===== config.mk =====
export PLATFORM = asap7
export DESIGN_NAME = cache_fill_ctrl
export DESIGN_NICKNAME = d
export VERILOG_FILES = /design/src/rtl/cache_fill_ctrl.sv
export SDC_FILE = /design/constraint.sdc
export NUM_CORES = 1
export LEC_CHECK = 0
export ABC_CLOCK_PERIOD_IN_PS = 1010
export BUFFER_PORTS_ARGS = -buffer_cell BUFx2_ASAP7_75t_R
export CAP_MARGIN = 20
export CORE_UTILIZATION = 45
export CORNER = WC
export DETAILED_ROUTE_END_ITERATION = 12
export PLACE_DENSITY = 0.7
export SLEW_MARGIN = 20
export SYNTH_ARGS = -nofsm -noshare
export SYNTH_HDL_FRONTEND = slang
export SYNTH_SLANG_ARGS = --single-unit

===== constraint.sdc =====
# times in ps, capacitances in fF
create_clock -name CLK -period 1010 [get_ports CLK]
set_input_delay 0 -clock CLK [delete_from_list [all_inputs] [get_ports CLK]]
set_output_delay 0 -clock CLK [all_outputs]
set_load 3 [all_outputs]

===== src/rtl/cache_fill_ctrl.sv =====
// Instruction-cache line-fill controller: fetches an 8-word line with single-outstanding reads.
// Define CACHE_FILL_CWF_EN to fetch the missed word first (critical-word-first ordering).
module cache_fill_ctrl #(
    parameter int LINE_WORDS = 8
) (
    input  logic        CLK,
    input  logic        RST_N,
    input  logic [31:0] PC,
    input  logic        miss,
    output logic        mem_rden,
    output logic [31:0] mem_addr,
    input  logic [31:0] mem_rdata,
    input  logic        mem_rvalid,
    output logic [31:0] w0,
    output logic [31:0] w1,
    output logic [31:0] w2,
    output logic [31:0] w3,
    output logic [31:0] w4,
    output logic [31:0] w5,
    output logic [31:0] w6,
    output logic [31:0] w7,
    output logic        update,
    output logic        stall
);

    localparam logic [2:0] LAST_K = 3'(LINE_WORDS - 1);

    typedef enum logic [1:0] {
        S_IDLE,
        S_ISSUE,
        S_WAIT,
        S_UPDATE
    } state_t;

    state_t      state;
    logic [2:0]  k;
    logic [26:0] line_tag;
    logic [2:0]  start_off;
    logic [2:0]  miss_start;
    logic [2:0]  slot;
    logic [2:0]  slot_next;
    logic [31:0] words [LINE_WORDS];
    logic        unused_pc;

`ifdef CACHE_FILL_CWF_EN
    assign miss_start = PC[4:2];
    assign unused_pc  = ^PC[1:0];

    always_ff @(posedge CLK) begin
        if (!RST_N) begin
            start_off <= 3'd0;
        end else if (state == S_IDLE && miss) begin
            start_off <= PC[4:2];
        end
    end
`else
    assign miss_start = 3'd0;
    assign start_off  = 3'd0;
    assign unused_pc  = ^PC[4:0];
`endif

    // Slot arithmetic wraps in 3 bits so critical-word-first order rolls over the line end.
    assign slot      = start_off + k;
    assign slot_next = start_off + k + 3'd1;

    always_ff @(posedge CLK) begin
        if (!RST_N) begin
            state    <= S_IDLE;
            k        <= 3'd0;
            line_tag <= 27'd0;
            mem_rden <= 1'b0;
            mem_addr <= 32'd0;
            update   <= 1'b0;
            for (int i = 0; i < LINE_WORDS; i++) begin
                words[i] <= 32'd0;
            end
        end else begin
            mem_rden <= 1'b0;
            mem_addr <= 32'd0;
            update   <= 1'b0;
            case (state)
                S_IDLE: begin
                    if (miss) begin
                        line_tag <= PC[31:5];
                        k        <= 3'd0;
                        state    <= S_ISSUE;
                        mem_rden <= 1'b1;
                        mem_addr <= {PC[31:5], miss_start, 2'b00};
                    end
                end
                S_ISSUE: begin
                    state <= S_WAIT;
                end
                S_WAIT: begin
                    // Responses are only accepted here; anything arriving elsewhere is dropped.
                    if (mem_rvalid) begin
                        words[slot] <= mem_rdata;
                        if (k == LAST_K) begin
                            state  <= S_UPDATE;
                            update <= 1'b1;
                        end else begin
                            k        <= k + 3'd1;
                            state    <= S_ISSUE;
                            mem_rden <= 1'b1;
                            mem_addr <= {line_tag, slot_next, 2'b00};
                        end
                    end
                end
                S_UPDATE: begin
                    state <= S_IDLE;
                end
                default: begin
                    state <= S_IDLE;
                end
            endcase
        end
    end

    assign w0 = words[0];
    assign w1 = words[1];
    assign w2 = words[2];
    assign w3 = words[3];
    assign w4 = words[4];
    assign w5 = words[5];
    assign w6 = words[6];
    assign w7 = words[7];

    // A miss seen in IDLE stalls immediately, before the FSM has left IDLE.
    assign stall = (state != S_IDLE) | miss;

endmodule

After elaboration in Yosys (flattened, before gate mapping)
Memory sizes are Yosys's and may differ from the RTL's.
Index checks and enable logic that the tools add are counted.

word-level totals
  bits in registers = 66
  bits in writable memories = 256
  input bits = 68
  output and inout port bits = 291
  logic and storage cells = 49
  memories = 1

cells by class
  add/subtract/negate cells = 1
  equality and inequality tests = 7
  muxes and demuxes = 25
  bitwise logic cells = 1
  reduce and logical (&&, ||, !) cells = 8

memory list
  name   depth  width  read ports  clocked after memory_dff  wr ports  line  source
  words  8      32     8           0                         8         42    logic [31:0] words [LINE_WORDS];

operators with widths
  kind                                           number
  2-to-1 mux 32 bit                              4
  case mux 32 bit (2 select lines)               1
  OR reduction 32 bit                            1
  2-to-1 mux 3 bit                               4
  2-to-1 mux 1 bit                               10
  case mux 2 bit (4 select lines)                1
  2-to-1 mux 2 bit                               3
  != test 2 bit, second input constant           3
  case mux 3 bit (2 select lines)                1
  == test 2 bit, second input constant           2
  AND reduction 2 bit                            2
  AND reduction 4 bit                            1
  nonzero test 2 bit                             2
  adder 3 x 1 -> 3 bit, second input constant    1
  == test 3 bit, second input constant           1
  AND reduction 3 bit                            1
  == test 2 x 1 -> 1 bit, second input constant  1
  logical NOT 2 bit                              1
  case mux 1 bit (2 select lines)                1
  OR 1 bit                                       1

Depth between registers and ports, before layout
Gate-level depths: netlist of the first run.

  word-level depth = 6
  depth in mapped cells = 6
  mapped depth without buffers = 4

Worst setup path after synthesis of the first run
OpenSTA, ideal clock, no wires.

  path kind = register to register
  start = register state[1]
  end = memory words[0][10]
  setup time = 28.8 ps
  arrival time = 347.2 ps
  required time = 981.2 ps
  setup slack = 634.1 ps
  stages on the path, launching flop included = 7
  path buffers = 2
  period minus slack after synthesis = 375.9 ps
  cells stage by stage = DFFHQNx1 > INVx1 > BUFx3 > AND4x2 > AND2x4 > BUFx3 > AO21x1

RTL lines
  element                 line  source
  from (decl)             35    state_t state;
  from (signal assigned)  68    state <= S_IDLE;
  from (signal assigned)  86    state <= S_ISSUE;
  from (signal assigned)  92    state <= S_WAIT;
  to (decl)               42

==> results.md, run 1 <==
- Largest net degree at the start of global routing: 89
- Drt wl/cell: 2.39 um
- Leading area contributor after synthesis: DFFHQNx1
- PwrDens: 2430 nW/um^2
- Unrepaired setup endpoints after global routing: no
- Dpl hpwl: around 3400 um
- Routed vias/inst: 6.88
- Ant diodes: 0
- Most frequent cells in the layout: 690 x BUFx2, 319 x DFFHQNx1, 294 x INVx1
- Clk network pwr share: 39.7%
- #FFs+latches synth: 320
- Compound-Gate Fraction of Synth Area: 17.2%
- # rows: 76
- Crit start category: register
- Final Hold Violating Endpoints: 0
- Largest family of logic cells by synthesized area: simple AND/OR/NAND/NOR gates
- Simple-gate share of the synthesized area: 22.1%
- Sequential area share after synthesis: between 40% and 50%
- Clock tree root buffer cell: BUFx4
- Die Area: 512 sq um
- Die span in x: ~23 um
- Flop pwr share: 51.1%
- Yosys warning count: 1
- Drt first pass iters: 4
- IO Count: around 360
- CTS clock-pin slew for the worst setup and hold paths: between 20 and 25 ps
- Via count: between 15k and 20k
- Final min period: 693 ps
- Wl on M2: between 2000 and 2500 um
- Post-route DRC: 0
- Antenna-violating nets left: 0
- Max-slew headroom: 18.7%
- Synth Flop Type: DFFHQNx1
- Worst-Margin Slew: 260 ps
- Routed wl M4: 674 um
- Clk_skew: ~6.5 ps
- Asr flop ratio synth: 0%
- Syn avg cell area: approximately 0.12 sq um
- Top cells by area, synth: DFFHQNx1 49%, AND3x1 10%, AO21x1 9.4%, AND2x2 7.4%, INVx1 6.7%
- # fillers: between 2k and 2.5k
- Pleak: about 3800 nW
- Fmax: 1.44 GHz
- Global-route congestion overflow total: 0
- Max-cap violations: 0
- Distinct cells, synth: 28
- Area share of the largest cell type after synthesis: approximately half
- Clock sinks: 320
- P_sw: 0.133 mW
- First-pass GRT wire length: 8240 um
- Worst-path maximum fanout: 34
- CTS Buffer Depth: 3
- WL final: 5600 um
- Status: completed
- Final Max Slew Viols: 0
- Chip height: 22.6 um
- Share of cells above drive strength 1: around 49%
- Area of the mapped netlist: 192 sq um
- TNS Setup: 0 ps
- H-Tree Depth: 2
- Final worst path period share: ~69%
- XOR/XNOR Fraction of Synth Area: 0%
- Starting DRT DRC Count: ~380
- Crit path DAT: 813 ps
- Placeable Area: between 400 and 500 sq um
- Power Total: 0.600 mW
- Mapped Cells: 1558
- # setup viols final: 0
- Routability cong.: 0.571
- Num CTS Buffers: 40
- CP Capture Type: register
- GR Util All Layers: 12.8%
- Worst path required time: 1130 ps
- CTS tree: built
- Reg2Reg Setup Slack: between 300 and 400 ps
- Min-Delay Path Class: in2reg
- Combinational share of power: 9.2%
- Area Growth Syn to Fin: 28.6%
- Initial Util: between 40% and 50%
- Vias in the first global route: 14.9k
- Worst Setup Slack, final: 317 ps
- M3 WL: 2640 um
- Kind of critical path: reg2reg
- Int Power: approximately 0.46 mW
- Most common cell after layout, fill and taps aside: BUFx2
- Pre-CTS WS: 323 ps
- Nets: 2240
- IO buf count: 351
- Sw frac: 22.2%
- Clock Latency Late Sink: around 140 ps
- Worst vdd ir: 1.27 mV
- Adder-cell share of the synthesized area: 0%
==> power groups by stage <==
stage	registers, mW	logic (mW)	clock network, mW
3_5_place_dp	0.316	0.0380	0
5_1_grt	0.306	0.0575	0.251
6_report	0.306	0.0554	0.238
3_3_place_gp	0.316	0.0374	0
2_1_floorplan	0.316	0.0264	0
4_1_cts	0.306	0.0540	0.239
==> per-stage QoR <==
stage	std cells	hold slack (ps)	util (%)	instance area (sq um)
4_1_cts	2345	8.61	58.3	246
3_3_place_gp	1965	62.3	50.5	213
6_report	2347	18.9	58.4	246
2_1_floorplan	1559	12.7	-	192
5_1_grt	2347	5.86	58.4	246
3_5_place_dp	1967	62.4	50.6	214
==> registers in the layout, summed over array words and instances, names as in the netlist <==
name and count:
update 1, mem_rden 1, line_tag 27, mem_addr 30, state 2, words 256
k 3
==> Yosys cell counts (all sizes together) (3+ instances only) <==
cell type and n:
OR3 6, OA211 33, NAND2 6, AND4 5, AO21 257, AND3 231
OR2 4, BUF 115, INV 296, OR4 3, AND2 164, OA21 57
NOR2 57, DFFHQN 320
==> layer usage <==
metal	track usage (%)	share of wire, %
M6	0	0
M5	3.45	4.5
M7	0	0
M4	4.55	12
M2	28.8	36
M3	25.9	47
==> critical path, cell delays in order, from the launching register on <==
cell	delay, ps
DFFHQNx2	155
BUFx2	102
AND2x2	121
NAND2x1	133
BUFx2	108
AO21x1	43
==> final timing paths <==
check | start | depth (start not counted) | endpoint
setup / recovery | k[2]$_SDFFE_PN0P_ | 5 | words[3][7]$_SDFFCE_PN0P_
hold / removal | mem_rdata[15] | 6 | words[5][15]$_SDFFCE_PN0P_
setup reg to reg | k[2]$_SDFFE_PN0P_ | 5 | words[3][7]$_SDFFCE_PN0P_
hold reg to reg | words[0][14]$_SDFFCE_PN0P_ | 3 | words[0][14]$_SDFFCE_PN0P_
==> timing repair <==
item,CTS,global route
setup buffers,0,0
hold buffers,313,0
hold endpoints to repair,317,0
==> kinds of logic (layout without fill, tap and decap cells) <==
kind of cell           count (synthesis)  count (layout)
other                                  1               2
AO/OA/AOI/OAI                        348             348
flip-flops                           320             320
buffers and inverters                411            1047
AND/OR/NAND/NOR                      478             478
==> area by class of cell <==
class | count | area, sq um | share of cell area [%]
clock buffer | 65 | 9.49 | 3.85
inverter | 296 | 13.0 | 5.27
multi-input combinational | 826 | 75.4 | 30.6
sequential | 320 | 93.3 | 37.9
tap | 152 | 4.43 | 1.80
tie | 2 | 0.0875 | 0.0355
timing repair buffer | 686 | 50.7 | 20.6
No activity file was read; power rests on OpenSTA's default activity.
==> run 2, diff against run 1 <==
--- a/config.mk
+++ b/config.mk
@@ -5,13 +5,13 @@
 export SDC_FILE = /design/constraint.sdc
 export NUM_CORES = 1
 export LEC_CHECK = 0
-export ABC_CLOCK_PERIOD_IN_PS = 1010
+export ABC_CLOCK_PERIOD_IN_PS = 620
 export BUFFER_PORTS_ARGS = -buffer_cell BUFx2_ASAP7_75t_R
 export CAP_MARGIN = 20
 export CORE_UTILIZATION = 45
 export CORNER = WC
 export DETAILED_ROUTE_END_ITERATION = 12
-export PLACE_DENSITY = 0.7
+export PLACE_DENSITY = 0.72
 export SLEW_MARGIN = 20
 export SYNTH_ARGS = -nofsm -noshare
 export SYNTH_HDL_FRONTEND = slang
==> constraint.sdc (replaced) <==
# times in ps, capacitances in fF
create_clock -name CLK -period 620 [get_ports CLK]
set_input_delay 0 -clock CLK [delete_from_list [all_inputs] [get_ports CLK]]
set_output_delay 0 -clock CLK [all_outputs]
set_load 3 [all_outputs]
==> results.md, run 2 (synthesis results as in run 1) <==
- Worst path required time: 757 ps
- FF-to-FF Start: k[2]$_SDFFE_PN0P_
- H-Tree Depth: 2
- Post-route DRC: 0
- Area Growth Syn to Fin: 28.1%
- Fmax: 1.88 GHz
- Worst-Margin Slew: around 360 ps
- Placed Cells: 1972
- Die Area: 512 sq um
- Largest net degree at the start of global routing: 120
- Via count: around 16k
- M3 WL: between 2000 and 3000 um
- Ant diodes: 0
- Antenna-violating nets left: 0
- CP Capture Type: register
- Routability cong.: 0.566
- CTS clock-pin slew for the worst setup and hold paths: 23 ps
- Chip height: about 23 um
- Die span in x: between 20 and 25 um
- Hold Slack: 16.0 ps
- Min-Delay Path Class: in2reg
- Clock sinks: 320
- CTS tree: built
- Hold path startpoint: mem_rdata[0]
- Final Non-Filler Cells: 2345
- Crit path launch: k[2]$_SDFFE_PN0P_
- Failing checks: slew limit
- Unrepaired setup endpoints after global routing: no
- Drt first pass iters: 4
- Largest reg by FF count: words
- Num CTS Buffers: 40
- Routed wl M4: 685 um
- Final worst path period share: between 80% and 90%
- Drt wl/cell: around 2.3 um
- TNS Setup: 0 ps
- Final Hold Violating Endpoints: 0
- Starting DRT DRC Count: 385
- Worst-path maximum fanout: 23
- Power Total: 0.948 mW
- Crit start category: register
- Max-cap violations: 0
- Kind of critical path: reg2reg
- Worst Setup Slack, final: 88.2 ps
- Final min period: 532 ps
- Pre-CTS WS: between 100 and 150 ps
- Most frequent cells in the layout: 687 x BUFx2, 319 x DFFHQNx1, 294 x INVx1
- GR Util All Layers: 12.6%
- First-pass GRT wire length: 8150 um
- Max-slew headroom: -12.6%
- Routed vias/inst: just under 7
- Final Max Slew Viols: 65
- Nets: roughly 2.2k
- Clock Latency Late Sink: 147 ps
- # setup viols final: 0
- # rows: 76
- Biggest regs: words: 256 flops, mem_addr: 30 flops, line_tag: 27 flops
- CTS Buffer Depth: 3
- Global-route congestion overflow total: 0
- Max reg flops: 256
- Placeable Area: 422 sq um
- Worst vdd ir: 1.71 mV
- Pleak: 3800 nW
- Initial Util: roughly 45%
- IO buf count: 351
- Clock tree root buffer cell: BUFx4
- Reg2Reg Setup Slack: about 88 ps
- WL final: 5510 um
- Status: complete, but fails checks
- Vias in the first global route: 14.8k
- Clk_skew: 12.7 ps
- Wl on M2: 1990 um
- Crit path DAT: between 600 and 700 ps
- Most common cell after layout, fill and taps aside: BUFx2
- PwrDens: 3860 nW/um^2
- Dpl hpwl: 3380 um
- IO Count: 359
- Share of cells above drive strength 1: roughly half
## run 2: cell count changes in the layout (fill, tap and decap cells not counted), sizes merged
cell,delta
INV,+3
BUF,-5
## run 2: worst max-delay path, cell delays in order, from the launching register on
cell and delay, ps:
DFFHQNx2 158, OR2x2 56, OR4x1 111, BUFx3 82
AND3x1 41, AO21x1 33, BUFx2 29
## run 2: layer usage
layer / part of all wire, % / GRT usage (%) / up-vias
M3: 47 / 25.4 / 1183
M4: 12 / 4.62 / 259
M1: - / - / 6144
M7: 0 / 0 / -
M5: 4.8 / 3.57 / 2
M2: 36 / 28.2 / 8456
M6: 0.036 / 0 / 0
## run 2: path summary, 6_finish.rpt
kind,to,depth (start not counted)
worst min register to register,words[6][31]$_SDFFCE_PN0P_,3
worst max register to register,words[6][10]$_SDFFCE_PN0P_,6
worst min-delay path,words[6][0]$_SDFFCE_PN0P_,6
worst max-delay path,words[6][10]$_SDFFCE_PN0P_,6
## run 2: cell type report
type	count	area, sq um
timing repair buffer	685	50.5
tie	2	0.0875
tap	152	4.43
clock buffer	61	8.53
inverter	296	13.0
fill	2101	177
sequential	320	93.3
clock inverter	3	0.219
multi-input combinational	826	75.4
## run 2: repair_timing
item / 4_1_cts / 5_1_grt
setup buffers: 0 / 0
hold buffers: 309 / 0
hold endpoints to repair: 318 / 0
## run 2: stage by stage
step	cell area, sq um	util (%)
2_1_floorplan	192	-
4_1_cts	245	58.2
3_3_place_gp	214	50.7
5_1_grt	245	58.2
6_report	245	58.2
3_5_place_dp	214	50.7
## run 2: report_power, final
part,internal [mW],switching [mW],total [mW]
Combinational,0.0397,0.0442,0.0867
Clock,0.196,0.167,0.363
Sequential,0.493,0.00453,0.498
Total,0.729,0.215,0.948
==> run 3, diff against run 2 <==
--- a/config.mk
+++ b/config.mk
@@ -10,6 +10,7 @@
 export CAP_MARGIN = 20
 export CORE_UTILIZATION = 45
 export CORNER = WC
+export CTS_BUF_LIST = BUFx2_ASAP7_75t_R BUFx4_ASAP7_75t_R BUFx8_ASAP7_75t_R
 export DETAILED_ROUTE_END_ITERATION = 12
 export PLACE_DENSITY = 0.72
 export SLEW_MARGIN = 20
==> results.md, run 3 (synthesis results as in run 1) <==
- Worst-Margin Slew: 389 ps
- Antenna-violating nets left: 0
- Via count: 16.1k
- Worst vdd ir: about 1.7 mV
- Largest net degree at the start of global routing: 120
- Most common cell after layout, fill and taps aside: BUFx2
- PwrDens: 3900 nW/um^2
- Max-slew headroom: -21.6%
- Pleak: 3810 nW
- Hold path startpoint: mem_rdata[0]
- Worst-path maximum fanout: 23
- Biggest regs: words: 256 flops, mem_addr: 30 flops, line_tag: 27 flops
- Post-route DRC: 0
- Crit-path cells: OR2x2 > OR4x1 > BUFx3 > AND3x1 > AO21x1 > BUFx2
- CTS clock-pin slew for the worst setup and hold paths: 23 ps
- Routability cong.: 0.566
- Largest reg by FF count: words
- Final Max Slew Viols: 72
- Pre-CTS WS: 110 ps
- Crit path DAT: between 600 and 700 ps
- Routed wl M4: 701 um
- Final non-filler cell area: approximately 250 sq um
- Worst path max stage delay: 158 ps
- Failing checks: slew limit
- Wl on M2: 1990 um
- Final worst path period share: ~86%
- Worst path required time: ~760 ps
- Max reg flops: 256
- Initial Util: 45.4%
- H-Tree Depth: 2
- Routed vias/inst: 6.86
- Placed Area: 214 sq um
- IO Count: around 360
- TNS Setup: 0 ps
- Fmax: 1.89 GHz
- Power Total: roughly 0.96 mW
- Kind of critical path: reg2reg
- Worst Setup Slack, final: about 90 ps
- Clock sinks: 320
- Top Family by Delay on Critical Path: simple AND/OR/NAND/NOR gates
- Global-route congestion overflow total: 0
- Unrepaired setup endpoints after global routing: no
- Min-Delay Path Class: in2reg
- Clk_skew: 13.6 ps
- Most frequent cells in the layout: 687 x BUFx2, 319 x DFFHQNx1, 294 x INVx1
- WL final: 5560 um
- Die Area: 512 sq um
- GR Util All Layers: 12.7%
- Drt first pass iters: 4
- Vias in the first global route: 14.8k
- Buf/Inv on CP: 2
- Clock Latency Late Sink: about 150 ps
- Slowest cell on the critical path: DFFHQNx2
- Final Hold Violating Endpoints: 0
- Drt wl/cell: 2.37 um
- Final min period: 530 ps
- Starting DRT DRC Count: between 300 and 400
- IO buf count: 351
- Finished Core Util: 58.2%
- Dpl hpwl: 3380 um
- Crit path launch: k[2]$_SDFFE_PN0P_
- Max-cap violations: 0
- Placeable Area: 422 sq um
- Chip height: ~23 um
- # setup viols final: 0
- FF-to-FF Start: k[2]$_SDFFE_PN0P_
- CTS Buffer Depth: 3
- # rows: 76
- Die span in x: 22.6 um
- Ant diodes: 0
- Hold Slack: 15.4 ps
- Num CTS Buffers: 40
- M3 WL: 2590 um
- Area Growth Syn to Fin: 28.3%
- Final Non-Filler Cells: between 2k and 2.5k
- Clock tree root buffer cell: BUFx4
- Crit start category: register
- First-pass GRT wire length: ~8200 um
- Placed Cells: 1972
- CP Capture Type: register
- Share of cells above drive strength 1: 48.6%
- CTS tree: built
- Nets: 2239
- Status: complete, but fails checks
run 3: cell count changes in the layout (fill, tap and decap cells not counted):
cell	before	now
BUFx8	38	44
BUFx4f	6	0
run 3: layout make-up:
class	instances	area (sq um)
timing repair buffer	685	50.5
clock buffer	61	8.88
tap	152	4.43
tie	2	0.0875
clock inverter	3	0.219
inverter	296	13.0
sequential	320	93.3
fill	2095	176
multi-input combinational	826	75.4
run 3: power breakdown:
group          internal [mW]  switching, mW
Combinational         0.0398         0.0444
Sequential             0.493        0.00452
Clock                  0.208          0.165
Total                  0.741          0.214
run 3: final timing paths:
check                           cells after the start                          to  slack, ps
worst min-delay path                                6   words[6][0]$_SDFFCE_PN0P_         15
worst max register to register                      6  words[6][10]$_SDFFCE_PN0P_         90
worst max-delay path                                6  words[6][10]$_SDFFCE_PN0P_         90
worst min register to register                      3  words[6][31]$_SDFFCE_PN0P_        115
run 3: what timing repair did:
item,4_1_cts,5_1_grt
hold buffers,309,0
endpoints found under the hold margin,318,0
setup buffers,0,0
run 3: metal layers:
layer | GRT usage (%) | share of wire, % | up-vias
M3 | 25.6 | 47 | 1211
M4 | 4.65 | 13 | 272
M2 | 28.2 | 36 | 8469
M1 | - | - | 6144
M7 | 0 | 0 | -
M6 | 0 | 0 | 0
M5 | 3.74 | 4.9 | 0
run 3: tightest hold or removal path, stage by stage:
cell	delay (ps)
BUFx2	23
BUFx2	27
BUFx2	27
BUFx2	26
BUFx2	41
AO21x1	39
